`config.mk`:
```
export PLATFORM = ihp-sg13g2
export DESIGN_NAME = play_stream_engine
export DESIGN_NICKNAME = d
export VERILOG_FILES = /design/src/rtl/play_stream_engine.sv
export SDC_FILE = /design/constraint.sdc
export NUM_CORES = 1
export LEC_CHECK = 0
export ABC_AREA = 1
export BUFFER_PORTS_ARGS = -buffer_cell sg13g2_buf_2
export CORE_MARGIN = 20
export CORE_UTILIZATION = 40
export DETAILED_ROUTE_END_ITERATION = 7
export PLACE_DENSITY_LB_ADDON = 0.08
export SLEW_MARGIN = 40
export SYNTH_ARGS = -nofsm -noshare
export SYNTH_HDL_FRONTEND = slang
export SYNTH_SLANG_ARGS = --single-unit
```
`constraint.sdc`:
```
create_clock -name i_clk -period 2 [get_ports i_clk]
set_input_delay 0.2 -clock i_clk [delete_from_list [all_inputs] [get_ports i_clk]]
set_output_delay 0.2 -clock i_clk [all_outputs]
set_load 0.02 [all_outputs]
```
`src/rtl/play_stream_engine.sv`:
```
// SDRAM clip streamer: prefetches a bounded word region into a small FIFO and feeds the audio sink.
// Optional build macro PLAY_LOOP_EN adds a play_loop input for seamless clip repetition.
module play_stream_engine #(
  parameter int ADDR_W     = 23,
  parameter int DATA_W     = 32,
  parameter int LEN_W      = 23,
  parameter int FIFO_DEPTH = 4
) (
  input  logic              i_clk,
  input  logic              i_rst_n,
  input  logic              play_start,
  input  logic [ADDR_W-1:0] play_select,
  input  logic [LEN_W-1:0]  play_length,
  input  logic [1:0]        play_speed,
  input  logic              play_pause,
  input  logic              play_stop,
`ifdef PLAY_LOOP_EN
  input  logic              play_loop,
`endif
  output logic              play_done,
  output logic              play_busy,
  output logic              play_read,
  output logic [ADDR_W-1:0] play_addr,
  input  logic [DATA_W-1:0] play_readdata,
  input  logic              play_sdram_finished,
  output logic              play_audio_valid,
  output logic [DATA_W-1:0] play_audio_data,
  input  logic              play_audio_ready
);
  localparam int PTR_W = (FIFO_DEPTH > 1) ? $clog2(FIFO_DEPTH) : 1;
  localparam logic [PTR_W:0] FULL_CNT = (PTR_W + 1)'(FIFO_DEPTH);

  typedef enum logic [1:0] {S_IDLE, S_RUN, S_ABORT} state_t;

  state_t              state_q;
  logic [ADDR_W-1:0]   addr_q;
  logic [ADDR_W-1:0]   start_addr_q;
  logic [LEN_W-1:0]    target_q;
  logic [LEN_W-1:0]    fetch_cnt_q;
  logic                dbl_q;
  logic                half_q;
  logic                rep_q;
  logic                read_q;
  logic                done_q;
  logic [DATA_W-1:0]   mem_q [FIFO_DEPTH];
  logic [PTR_W-1:0]    wr_ptr_q;
  logic [PTR_W-1:0]    rd_ptr_q;
  logic [PTR_W:0]      count_q;
  logic [PTR_W:0]      count_d;
  logic                loop_active;
  logic [LEN_W-1:0]    start_target;
  logic [ADDR_W-1:0]   step;
  logic                fetch_left;
  logic                accept;
  logic                push;
  logic                pop;
  logic                issue;

`ifdef PLAY_LOOP_EN
  logic loop_q;
  always_ff @(posedge i_clk) begin
    if (!i_rst_n) begin
      loop_q <= 1'b0;
    end else if (state_q == S_IDLE && play_start) begin
      loop_q <= play_loop;
    end
  end
  assign loop_active = loop_q;
`else
  assign loop_active = 1'b0;
`endif

  // 2x skips every other source word, so only ceil(len/2) fetches are needed
  assign start_target = (play_speed == 2'b01)
                      ? (play_length >> 1) + LEN_W'(play_length[0])
                      : play_length;
  assign step       = dbl_q ? ADDR_W'(2) : ADDR_W'(1);
  assign fetch_left = (fetch_cnt_q != target_q);

  assign play_audio_valid = (state_q == S_RUN) && (count_q != '0) && !play_pause;
  assign play_audio_data  = ((state_q == S_RUN) && (count_q != '0)) ? mem_q[rd_ptr_q] : '0;
  assign play_done        = done_q;
  assign play_busy        = (state_q != S_IDLE);
  assign play_read        = read_q;
  assign play_addr        = addr_q;

  assign accept = play_audio_valid && play_audio_ready;
  assign pop    = accept && (!half_q || rep_q);
  assign push   = (state_q == S_RUN) && read_q && play_sdram_finished;
  assign issue  = (state_q == S_RUN) && !read_q && fetch_left && !play_pause
               && (count_q < FULL_CNT) && !play_stop;

  always_comb begin
    count_d = count_q;
    case ({push, pop})
      2'b10:   count_d = count_q + 1'b1;
      2'b01:   count_d = count_q - 1'b1;
      default: count_d = count_q;
    endcase
  end

  always_ff @(posedge i_clk) begin
    if (push) begin
      mem_q[wr_ptr_q] <= play_readdata;
    end
  end

  always_ff @(posedge i_clk) begin
    if (!i_rst_n) begin
      state_q      <= S_IDLE;
      addr_q       <= '0;
      start_addr_q <= '0;
      target_q     <= '0;
      fetch_cnt_q  <= '0;
      dbl_q        <= 1'b0;
      half_q       <= 1'b0;
      rep_q        <= 1'b0;
      read_q       <= 1'b0;
      done_q       <= 1'b0;
      wr_ptr_q     <= '0;
      rd_ptr_q     <= '0;
      count_q      <= '0;
    end else begin
      done_q <= 1'b0;
      case (state_q)
        S_IDLE: begin
          if (play_start) begin
            addr_q       <= play_select;
            start_addr_q <= play_select;
            target_q     <= start_target;
            fetch_cnt_q  <= '0;
            dbl_q        <= (play_speed == 2'b01);
            half_q       <= (play_speed == 2'b10);
            rep_q        <= 1'b0;
            wr_ptr_q     <= '0;
            rd_ptr_q     <= '0;
            count_q      <= '0;
            // an empty clip finishes immediately without touching SDRAM
            if (start_target == '0) begin
              done_q <= 1'b1;
            end else begin
              state_q <= S_RUN;
            end
          end
        end
        S_RUN: begin
          if (play_stop) begin
            wr_ptr_q <= '0;
            rd_ptr_q <= '0;
            count_q  <= '0;
            rep_q    <= 1'b0;
            if (read_q && !play_sdram_finished) begin
              state_q <= S_ABORT;
            end else begin
              read_q  <= 1'b0;
              state_q <= S_IDLE;
            end
          end else begin
            if (push) begin
              wr_ptr_q    <= wr_ptr_q + 1'b1;
              addr_q      <= addr_q + step;
              fetch_cnt_q <= fetch_cnt_q + 1'b1;
              read_q      <= 1'b0;
            end else if (issue) begin
              read_q <= 1'b1;
            end
            if (pop) begin
              rd_ptr_q <= rd_ptr_q + 1'b1;
            end
            if (accept) begin
              rep_q <= half_q && !rep_q;
            end
            count_q <= count_d;
            // looping reloads as soon as fetching is done so the FIFO bridges the seam
            if (!fetch_left && !read_q) begin
              if (loop_active) begin
                addr_q      <= start_addr_q;
                fetch_cnt_q <= '0;
              end else if (count_q == '0) begin
                done_q  <= 1'b1;
                state_q <= S_IDLE;
              end
            end
          end
        end
        S_ABORT: begin
          if (play_sdram_finished) begin
            read_q  <= 1'b0;
            state_q <= S_IDLE;
          end
        end
        default: state_q <= S_IDLE;
      endcase
    end
  end
endmodule

```
After elaboration in Yosys (flattened, before gate mapping)
Memories as Yosys holds them, arrays and structs flattened. A register that Yosys moved wholly into a read port is not among the register bits.
Index checks and enable logic that the tools add are counted.
W data, S select, Z words.
{ "word_totals": {"mem_bits_rw": 128, "reg_bits": 83, "n_memories": 1, "inputBits": 87, "latch_bits": 0, "romBits": 0} }
{ "classes": {"n_reduce_logical": 37, "mul": 0, "bitwise_logic": 0, "mux": 50, "n_eq_ne": 20, "shifts": 0, "add_sub_neg": 7, "magnitude_cmp": 1, "div_mod_pow": 0} }
{ "memory_table": {"columns": ["name", "words", "width", "rd", "rd_ports_with_merged_regs", "wr", "line", "rtl"], "rows": [
  ["mem_q", 4, 32, 1, 1, 1, "45", "logic [DATA_W-1:0] mem_q [FIFO_DEPTH];"]
]} }
{ "ops": {"columns": ["cell", "count"], "rows": [
  ["$mux W23", 7],
  ["$pmux W23 S2", 2],
  ["$mux W32", 1],
  ["$mux W2", 15],
  ["$add A22 B1 Y23", 1],
  ["$add A23 B1 Y23 const B", 1],
  ["$add A23 B2 Y23", 1],
  ["$logic_not A23 Y1", 1],
  ["$ne A23 B23 Y1", 1],
  ["$mux W1", 15],
  ["$logic_and A1 B1 Y1", 14],
  ["$ne A3 B3 Y1 const B", 4],
  ["$pmux W3 S2", 2],
  ["$reduce_and A3 Y1", 4],
  ["$ne A2 B2 Y1 const B", 5],
  ["$pmux W2 S2", 2],
  ["$reduce_and A4 Y1", 2],
  ["$logic_not A1 Y1", 7],
  ["$eq A2 B1 Y1 const B", 3],
  ["$eq A2 B2 Y1 const B", 3],
  ["$mux W3", 2],
  ["$ne A3 B2 Y1 const B", 2],
  ["$pmux W1 S2", 3],
  ["$pmux W2 S3", 1],
  ["13 further kinds", 16]
]} }

Logic depth before layout (Yosys ltp)
Gate-level depths: netlist of run 1.
{ "depth": {"ltp_word": 10, "depth_mapped": 24, "mapped_depth_nobuf": 22} }

Least setup slack after synthesis of run 1
OpenSTA, ideal clock, no wires.
{ "synth_timing": {"path_type": "reg2reg", "startpoint": "register state_q[0]", "endpoint": "register fetch_cnt_q[17]", "required_time_ns": 1.874, "arrival_time_ns": 1.911, "setup_ns": 0.126, "stages_incl_launch_ff": 25, "slack_ns": -0.037, "cell_sequence": "dfrbpq_1 > inv_4 > nor2_2 > nand3_1 > buf_4 > nand2_1 > o21ai_1 > buf_4 > nor3_2 > nand2_2 > nor2_2 > nand2_2 > nor2b_2 > nand2_2 > nor2_2 > nand2_2 > nor2_2 > nand2_2 > nor3_2 > nand2_2 > nor3_2 > nand2_2 > inv_2 > nor2_1 > nor3_2"} }
{ "synth_between": {"elab_chain_cells": 5, "word_cells_on_any_way": 10} }
{ "synth_lines": {"columns": ["element", "line", "rtl"], "rows": [
  ["start: declaration", "35", "state_t state_q;"],
  ["start signal: assignment", "110", "state_q <= S_IDLE;"],
  ["start signal: assignment", "142", "state_q <= S_RUN;"],
  ["start signal: assignment", "153", "state_q <= S_ABORT;"],
  ["$eq A2 B1 Y1", "89, 125", null],
  ["$logic_and A1 B1 Y1 (2 in a row)", "89", "assign push = (state_q == S_RUN) && read_q && play_sdram_finished;"],
  ["$ne A2 B2 Y1 (no line)", null, null],
  ["$reduce_and A4 Y1 (no line)", null, null],
  ["end signal: assignment", "162", "fetch_cnt_q <= fetch_cnt_q + 1'b1;"],
  ["end: declaration", "39", "logic [LEN_W-1:0] fetch_cnt_q;"]
]} }
Several ways; a longest one is shown, not always the timed one.
A chain may end at the register's enable or synchronous reset.

Final worst setup path of run 1
{ "layout_timing": {"startpoint": "register addr_q[1] (netlist: play_addr[1])", "endpoint": "register addr_q[22] (netlist: play_addr[22])"} }
{ "layout_between": {"elab_chain_cells": 4} }
{ "layout_lines": {"columns": ["element", "line", "rtl"], "rows": [
  ["start: declaration", "36", "logic [ADDR_W-1:0] addr_q;"],
  ["start signal: assignment", "128", "addr_q <= play_select;"],
  ["start signal: assignment", "161", "addr_q <= addr_q + step;"],
  ["start signal: assignment", "177", "addr_q <= start_addr_q;"],
  ["$add A23 B2 Y23", "161", null],
  ["$mux W23", "159", "if (push) begin"],
  ["$mux W23", "147", "if (play_stop) begin"],
  ["$pmux W23 S2", "125", "case (state_q)"]
]} }
No other way between the ends. The select of a mux whose other input is x is not followed.

==> flow_metrics.env, run 1 <==
export IMPL_synth_top_area_share_pct=51.36
export IMPL_cap_violations=0
export IMPL_hold_class="primary input to flop"
export IMPL_wl_per_cell_microns=20.99
export IMPL_yosysSeqAreaShare_pct=51.36
export IMPL_drv_fanout=0
export IMPL_grt_pass1_vias=10480
export IMPL_ys_flop_type="dfrbpq_1"
export IMPL_arrival_ns=2.17
export IMPL_synth_cells=1385
export IMPL_die_area_sq_um=70420
export IMPL_whs_ns=0.1008
export IMPL_start_util_pct=41.16
export IMPL_peakVddDrop_uv=8981
export IMPL_synth_top_cell_by_area="dfrbpq_1"
export IMPL_grt_start_max_net_pins=9
export IMPL_h_tree_depth=2
export IMPL_grt_overflow=0
export IMPL_layout_drive_gt1_share_pct=12.91
export IMPL_cp_end_kind="flop"
export IMPL_cts_root_buf="buf_8"
export IMPL_post_route_min_period_ns=1.991
export IMPL_tapCellCount=0
export IMPL_portBuffers=145
export IMPL_cts_path_max_buffers=3
export IMPL_p_per_area_nw_per_um2=421.7
export IMPL_criticalPathCategory="flop to flop"
export IMPL_hpwl_microns=31980
export IMPL_hold_viol_final=0
export IMPL_syn_area_sq_um=20320
export IMPL_die_h_microns=265.4
export IMPL_period_share_pct=99.53
export IMPL_tritoncts="built"
export IMPL_die_width_microns=265.4
export IMPL_setup_tns_ns=0
export IMPL_clkLatencyLatePin_ns=0.30
export IMPL_worst_pin_slew_ns=0.4466
export IMPL_place_ws_ns=-0.09663
export IMPL_drt_iter0_drc=348
export IMPL_critPathLaunchType="flop"
export IMPL_cts_buffers=32
export IMPL_fmax_mhz=502.4
export IMPL_nFillCells=2938
export IMPL_finalWirelength_microns=40470
export IMPL_grt_usage_pct=7.465
export IMPL_worstPathRequired_ns=2.18
export IMPL_io_pins=146
export IMPL_syn_area_per_cell_sq_um=14.67
export IMPL_syn2layout_area_growth_pct=27.07
export IMPL_rsz0062_at_grt="yes"
export IMPL_synthTopCellsByArea="dfrbpq_1 (51%), o21ai_1 (7.9%), a21oi_1 (7.6%)"
export IMPL_outcome="complete, no violations"
export IMPL_vias=10010
export IMPL_setup_viol_count_final=0
export IMPL_layout_nets=2015
export IMPL_p_leak_uw=1.574
export IMPL_num_rows=58
export IMPL_drt_first_pass_iters=4
export IMPL_cts_sinks=213
export IMPL_placed_cells=1863
export IMPL_stdcell_count=1928
export IMPL_grt_pass1_wl_microns=63870
export IMPL_final_max_slew_viol_count=0
export IMPL_antenna_found_initial=0
export IMPL_synthDistinctLibCells=31
export IMPL_finalWorstSetupSlack_ns=0.009481
export IMPL_drc=0
export IMPL_critical_path_max_fanout=3
export IMPL_via_per_inst=5.189
export IMPL_ys_ff_latch=213
export IMPL_final_cell_mix="tiehi (213), buf_1 (213), dfrbpq_1 (207), nand2_1 (178), o21ai_1 (176)"
export IMPL_slew_headroom_pct=82.19
export IMPL_final_antenna_net_count=0
export IMPL_core_sq_um=49360
export IMPL_cts_hold_fix_buffers=0
export IMPL_skew_ns=0.007762
export IMPL_gp_congestion=0.5329
export IMPL_num_antenna_cells=0
export IMPL_path_clk_slew_ns=0.03
export IMPL_yosysWarnings=1
[path summary, 6_finish.rpt]
check | slack, ns | end | start | cells after the start
max | 0.009 | play_addr[22] | play_addr[1] | 19
min | 0.10 | play_addr[9] | play_select[9] | 3
max reg2reg | 0.009 | play_addr[22] | play_addr[1] | 19
min reg2reg | 0.28 | mem_q[0][17] | mem_q[0][17] | 2
[logic make-up (layout without fill, tap and decap cells)]
| family | count (synthesis) | after routing | share of synthesized area [%] |
|---|---|---|---|
| AOI/OAI and AO/OA | 367 | 367 | 16.59 |
| DFF | 213 | 213 | 51.36 |
| xor gates and xnor gates | 39 | 39 | 2.787 |
| other | 1 | 213 | 0.03573 |
| buffers and inverters | 234 | 565 | 7.163 |
| and+or+nand+nor | 531 | 531 | 22.06 |
[per-layer routing]
metal / track usage [%] / vias to the layer above / routed length, microns
Metal1: - / 5605 / -
Metal2: 17.43 / 4330 / 21350
Metal3: 12.86 / 70 / 18690
Metal4: 0 / 0 / 427
Metal5: 0 / - / 0
[layout make-up]
type	count	area (sq um)	share of cell area [%]
Timing Repair Buffer	375	3072	11.90
Tie cell	213	1546	5.988
Sequential cell	213	10450	40.46
Multi-Input combinational cell	937	8477	32.84
Clock buffer	34	1412	5.468
Inverter	156	863.7	3.346
[where the power goes]
part | switching [uW] | internal (uW)
combinational | 577 | 437
clock | 1220 | 2240
sequential | 133 | 6280
[state kept, by name, indices dropped and copies added (netlist names), named ones only]
register     count
dbl_q            1
mem_q          128
fetch_cnt_q     23
rep_q            1
play_done        1
half_q           1
play_addr       23
count_q          3
wr_ptr_q         2
target_q        23
state_q          2
rd_ptr_q         2
play_read        1
[stage by stage]
stage | utilization [%] | area, sq um | power, uW
final | 52.31 | 25820 | 10890
after global routing | 52.31 | 25820 | 11280
after CTS | 51.72 | 25530 | 10950
after detailed placement | 48.85 | 24110 | 7464
after global placement | 48.85 | 24110 | 7446
after floorplan | - | 21860 | 7112
[Yosys cell counts, types with 18 or more instances]
cell,instances
nand2b_1,81
inv_1,152
dfrbpq_1,213
nand2_1,181
o21ai_1,176
buf_1,73
xnor2_1,22
a21oi_1,171
nor2_1,94
a22oi_1,18
nand3_1,78
nor3_1,31
[critical path: stages (launching register included)]
cell      delay, ns
dfrbpq_2       0.19
nor2b_2        0.12
nand2_2        0.06
nor2_2         0.07
nand2_2        0.07
nor2b_2        0.07
nand2_2        0.06
nor2b_2        0.08
nand2_2        0.07
nor2b_2        0.07
nand2_2        0.08
nor3_2         0.11
nand3_1        0.14
nor3_2         0.12
nand3_1        0.13
nor3_2         0.14
buf_1          0.10
nand3_1        0.07
nand3_1        0.06
a21oi_1        0.05
[what timing repair did]
item                                    CTS  global route
pin swaps                                 1             8
hold endpoints to repair                  0             0
setup buffers                             0            31
endpoints found under the setup margin    1            13
gates resized for setup                   2            17
(Power assumes the default switching activity.)
==> run 2, diff against run 1 <==
Settings changed: ABC_AREA 1 to unset, SLEW_MARGIN 40 to unset.
==> run 2 against run 1 <==
Critical path depth down 12. Fmax up 19%. Sequential share of layout area up 1.6 points. Critical path type is now flop to primary output. Critical endpoint is now play_audio_data[31]. Largest power group unchanged.
==> flow_metrics.env, run 2 <==
export IMPL_cp_end_kind="primary output"
export IMPL_hpwl_microns=30650
export IMPL_slew_headroom_pct=81.35
export IMPL_die_width_microns=266.4
export IMPL_cts_resized_gates=0
export IMPL_io_pins=146
export IMPL_tritoncts="built"
export IMPL_layout_nets=1553
export IMPL_seq_power_share_pct=59.6
export IMPL_hold_class="primary input to flop"
export IMPL_criticalPathCategory="flop to primary output"
export IMPL_wl_per_cell_microns=26.80
export IMPL_cap_violations=0
export IMPL_p_per_area_nw_per_um2=412.4
export IMPL_h_tree_depth=2
export IMPL_synth_common_cells="dfrbpq_1 (213), mux2_1 (136), nor2_1 (79), buf_1 (76), nand2_1 (69)"
export IMPL_antenna_found_initial=0
export IMPL_peakVddDrop_uv=7779
export IMPL_crit_path_frequent_cell="buf_1"
export IMPL_vias=8394
export IMPL_hold_viol_final=0
export IMPL_yosysSeqAreaShare_pct=50.90
export IMPL_setup_tns_ns=0
export IMPL_grt_usage_pct=7.210
export IMPL_combPwrFrac_pct=6.5
export IMPL_syn2layout_area_growth_pct=21.05
export IMPL_ys_flop_type="dfrbpq_1"
export IMPL_arrival_ns=1.48
export IMPL_path_cells="nand2b_1 > nor2_1 > buf_4 > buf_1 > buf_1 > and2_1 > buf_2"
export IMPL_grt_pass1_wl_microns=61780
export IMPL_cts_path_max_buffers=3
export IMPL_p_sw_share_pct=16.32
export IMPL_finalWorstSetupSlack_ns=0.3203
export IMPL_clkLatencyLatePin_ns=0.31
export IMPL_gp_congestion=0.5320
export IMPL_final_max_slew_viol_count=0
export IMPL_drt_first_pass_iters=4
export IMPL_cts_root_buf="buf_8"
export IMPL_skew_ns=0.01346
export IMPL_final_util_pct=49.22
export IMPL_p_int_uw=8565
export IMPL_die_area_sq_um=70970
export IMPL_p_leak_uw=1.723
export IMPL_drt_iter0_drc=414
export IMPL_synth_most_common_cell="dfrbpq_1"
export IMPL_ys_ff_latch=213
export IMPL_setup_viol_count_final=0
export IMPL_place_ws_ns=0.2663
export IMPL_drv_fanout=0
export IMPL_cts_buffers=32
export IMPL_synthTopCellsByArea="dfrbpq_1 (51%), mux2_1 (12%), mux4_1 (5.9%)"
export IMPL_fmax_mhz=595.3
export IMPL_critPathLaunchType="flop"
export IMPL_via_per_inst=5.726
export IMPL_num_antenna_cells=0
export IMPL_grt_start_max_net_pins=9
export IMPL_switching_power_uw=1670
export IMPL_nFillCells=2877
export IMPL_worst_pin_slew_ns=0.4677
export IMPL_synth_cells=1069
export IMPL_top_register="mem_q"
export IMPL_grt_overflow=0
export IMPL_syn_area_sq_um=20500
export IMPL_cts_sinks=213
export IMPL_critical_path_max_fanout=8
export IMPL_cts_hold_fix_buffers=0
export IMPL_largest_reg_flops=128
export IMPL_core_sq_um=50420
export IMPL_final_antenna_net_count=0
export IMPL_tapCellCount=0
export IMPL_drc=0
export IMPL_layout_drive_gt1_share_pct=14.05
export IMPL_portBuffers=145
export IMPL_outcome="complete, no violations"
export IMPL_pwr_share_clk_pct=34.0
export IMPL_final_cell_mix="dfrbpq_1 (213), tiehi (213), buf_2 (163), mux2_1 (136), nor2_1 (79)"
export IMPL_synth_top_area_share_pct=50.90
export IMPL_rsz0062_at_grt="no"
export IMPL_syn_area_per_cell_sq_um=19.18
export IMPL_post_route_min_period_ns=1.680
export IMPL_num_rows=59
export IMPL_worstPathRequired_ns=1.80
export IMPL_die_h_microns=266.4
export IMPL_whs_ns=0.04636
export IMPL_synth_top_cell_by_area="dfrbpq_1"
export IMPL_grt_pass1_vias=9010
export IMPL_cp_slowest_cell="dfrbpq_1"
export IMPL_power_uw=10240
export IMPL_critical_path_max_stage_delay_ns=0.22
export IMPL_synthDistinctLibCells=33
export IMPL_cts_setup_buffers=0
export IMPL_start_util_pct=40.66
export IMPL_period_share_pct=83.98
export IMPL_yosysWarnings=1
export IMPL_path_clk_slew_ns=0.03
export IMPL_finalWirelength_microns=39280
==> run 2: cell type report <==
type	instances	area [sq um]	share of cell area [%]
multi-input cells	733	9199	37.06
tie cells	213	1546	6.229
clock buffers	34	1412	5.688
inverters	31	168.7	0.6799
flip-flops and latches	213	10430	42.04
repair buffers	242	2059	8.297
==> run 2: cells by family (layout without fill, tap and decap cells) <==
family,count (synthesis),count (layout),share of synthesized area (%)
xor gates and xnor gates,56,56,3.965
AOI/OAI and AO/OA,154,154,7.467
and+or+nand+nor,355,355,15.45
muxes,168,168,17.98
DFF,213,213,50.90
buffers and inverters,122,307,4.204
other,1,213,0.03540
==> run 2: power by group through the flow <==
stage	clock network, uW	logic (uW)	registers [uW]
finish	3480	660	6100
global route	3690	739	6110
CTS	3530	662	6100
detailed placement	0	659	6150
global placement	0	657	6150
floorplan	0	427	6140
==> run 2: critical path: cells and delay by family (launching register included) <==
family | cells | cell delay (ns)
DFF | 1 | 0.22
and+or+nand+nor | 3 | 0.45
buffers and inverters | 4 | 0.50
==> run 2: metrics by stage <==
stage	area, sq um	std cells
final	24820	1466
after global routing	24820	1466
after CTS	24820	1466
after detailed placement	23410	1432
after global placement	23410	1432
after floorplan	22040	1281
==> run 2: final timing paths <==
path	from	end	slack, ns	cells after the start
min	play_sdram_finished	state_q[1]	0.05	2
min reg2reg	target_q[16]	target_q[16]	0.30	2
max reg2reg	play_read	fetch_cnt_q[13]	0.33	7
max	state_q[0]	play_audio_data[31]	0.32	7
==> run 2: per-layer routing <==
layer   global-route usage (%)  wire (microns)
Metal5                       0               0
Metal4                 0.04224             427
Metal3                   11.55           17540
Metal2                   17.92           21310
==> run 3, diff against run 2 <==
Settings changed: ABC_AREA set to 1.
Clock period 2 ns to 1.6 ns, I/O delays scaled along.
==> run 3 against run 2 <==
Global-route usage up 0.64 points. Sequential power up 31%. Combinational power up 120%. Via count up 24%. The flow now finishes with violations (setup timing). Critical path type is now flop to flop. Worst hold slack better by 0.015 ns. Register-to-register slack worse by 0.78 ns. Largest power group unchanged. Clock-buffer cell count unchanged. Clock skew down 0.0040 ns. Core utilization up 7.2 points. Critical path depth up 17.
==> flow_metrics.env, run 3 (synthesis results as in run 1) <==
export IMPL_setup_viol_count_final=24
export IMPL_reg2reg_setup_slack_ns=-0.45
export IMPL_rr_endpoint="fetch_cnt_q[17]"
export IMPL_wl_metal2_microns=23130
export IMPL_layout_nets=2131
export IMPL_p_leak_uw=1.492
export IMPL_grt_pass1_vias=10950
export IMPL_h_tree_depth=2
export IMPL_p_per_area_nw_per_um2=495.3
export IMPL_fin_area_sq_um=27830
export IMPL_io_pins=146
export IMPL_cts_root_buf="buf_8"
export IMPL_critical_path_max_fanout=3
export IMPL_die_width_microns=265.4
export IMPL_cts_path_max_buffers=3
export IMPL_grt_overflow=0
export IMPL_gp_congestion=0.5446
export IMPL_post_route_min_period_ns=2.046
export IMPL_min_path_cells=3
export IMPL_hold_viol_final=0
export IMPL_holdPathEnd="play_addr[5]"
export IMPL_core_sq_um=49360
export IMPL_num_rows=58
export IMPL_drc=0
export IMPL_die_h_microns=265.4
export IMPL_via_per_inst=5.088
export IMPL_drt_first_pass_iters=4
export IMPL_nFillCells=2810
export IMPL_worstPathRequired_ns=1.77
export IMPL_layout_drive_gt1_share_pct=19.42
export IMPL_tritoncts="built"
export IMPL_final_util_pct=56.39
export IMPL_final_cell_mix="buf_1 (272), tiehi (213), dfrbpq_1 (206), buf_2 (178), o21ai_1 (176)"
export IMPL_drv_fanout=0
export IMPL_tapCellCount=0
export IMPL_violations="setup timing"
export IMPL_fmax_mhz=488.7
export IMPL_wl_per_cell_microns=20.94
export IMPL_clkLatencyLatePin_ns=0.30
export IMPL_vias=10400
export IMPL_finalWirelength_microns=42810
export IMPL_die_area_sq_um=70420
export IMPL_grt_usage_pct=7.850
export IMPL_cp_end_kind="flop"
export IMPL_placed_cells=1935
export IMPL_wl_metal3_microns=19360
export IMPL_worst_pin_slew_ns=0.2680
export IMPL_start_util_pct=41.16
export IMPL_hpwl_microns=32520
export IMPL_place_area_sq_um=24730
export IMPL_final_max_slew_viol_count=0
export IMPL_drt_iter0_drc=385
export IMPL_grt_start_max_net_pins=9
export IMPL_cts_sinks=213
export IMPL_num_antenna_cells=0
export IMPL_top_register="mem_q"
export IMPL_final_antenna_net_count=0
export IMPL_regToRegStartpoint="state_q[0]"
export IMPL_place_ws_ns=-0.4543
export IMPL_largest_reg_flops=128
export IMPL_period_share_pct=127.9
export IMPL_criticalPathCategory="flop to flop"
export IMPL_final_common_cell="buf_1"
export IMPL_grt_pass1_wl_microns=67060
export IMPL_outcome="finished, violations left"
export IMPL_portBuffers=145
export IMPL_rsz0062_at_grt="yes"
export IMPL_critPathLaunchType="flop"
export IMPL_arrival_ns=2.22
export IMPL_wl_metal4_microns=318
export IMPL_stdcell_count=2044
export IMPL_slew_headroom_pct=89.31
export IMPL_hold_class="primary input to flop"
export IMPL_finalWorstSetupSlack_ns=-0.4461
export IMPL_antenna_found_initial=0
export IMPL_path_clk_slew_ns=0.03
export IMPL_peakVddDrop_uv=7025
export IMPL_rr_worst_depth=24
export IMPL_syn2layout_area_growth_pct=37.00
export IMPL_cap_violations=0
export IMPL_skew_ns=0.009406
export IMPL_cts_buffers=32
export IMPL_hp_start="play_select[5]"
==> run 3: cell count changes in the layout (fill, tap and decap cells not counted), sizes merged, moves of 14 or more <==
cell,delta
o21ai,+121
nand2b,+74
buf,+249
mux4,-32
nand2,+123
and2,-50
nand3,+47
nor2,+17
a21oi,+110
mux2,-136
inv,+125
nor4,-14
==> run 3: critical path, stage by stage (launching register included) <==
cell and delay, ns:
dfrbpq_2 0.20, inv_4 0.03, nor2_2 0.08, buf_8 0.10, inv_8 0.02, nor2_2 0.05, o21ai_1 0.12, nor3_2 0.13
nand2_2 0.08, nor2_2 0.08, nand2_2 0.06, buf_2 0.09, nor2b_2 0.06, nand2_2 0.06, nor2_2 0.07, nand2_2 0.06
nor2_2 0.07, nand2_2 0.08, nor3_2 0.10, nand2_2 0.07, nor3_2 0.10, nand2_2 0.08, inv_2 0.05, nor2_2 0.03
nor3_2 0.06
==> run 3: power by group <==
| group | switching [uW] | internal (uW) |
|---|---|---|
| registers | 158 | 7850 |
| clock network | 1530 | 2800 |
| logic | 799 | 647 |
==> run 3: worst max-delay path by stage <==
stage                   startpoint  slack (ns)  depth (start not counted)               to
floorplan               state_q[0]       -0.42                         24  fetch_cnt_q[17]
global placement    play_length[4]       -0.38                         17        play_done
detailed placement  play_length[4]       -0.45                         17        play_done
CTS                   play_addr[1]       -0.38                         19    play_addr[22]
global route            state_q[0]       -0.62                         24  fetch_cnt_q[17]
finish                  state_q[0]       -0.45                         24  fetch_cnt_q[17]
==> run 3: per-stage QoR <==
stage          total power (uW)  hold WS [ns]  setup TNS [ns]
2_1_floorplan              8892        0.2657          -3.355
3_5_place_dp               9368        0.2783          -5.674
4_1_cts                   13780       0.03551          -5.036
3_3_place_gp               9345        0.2750          -4.952
6_report                  13790       0.06178          -5.034
5_1_grt                   14270       0.02437          -12.12
==> run 3: area by class of cell <==
| type | count | area, sq um | area share [%] |
|---|---|---|---|
| clock buffers | 34 | 1412 | 5.072 |
| inverters | 156 | 901.8 | 3.240 |
| multi-input cells | 937 | 8876 | 31.89 |
| flip-flops and latches | 213 | 10450 | 37.54 |
| tie cells | 213 | 1546 | 5.554 |
| repair buffers | 491 | 4650 | 16.71 |
==> run 3: layer usage <==
metal / global-route usage (%) / share of wire [%]
Metal4: 0.01849 / 0.74
Metal5: 0 / 0
Metal2: 18.44 / 54
Metal3: 13.42 / 45
==> run 3: what timing repair did <==
item / 4_1_cts / 5_1_grt
setup endpoints to repair: 59 / 99
hold buffers: 0 / 0
pin swaps: 22 / 68
resized for setup: 52 / 143
endpoints found under the hold margin: 0 / 0
setup buffers: 84 / 39
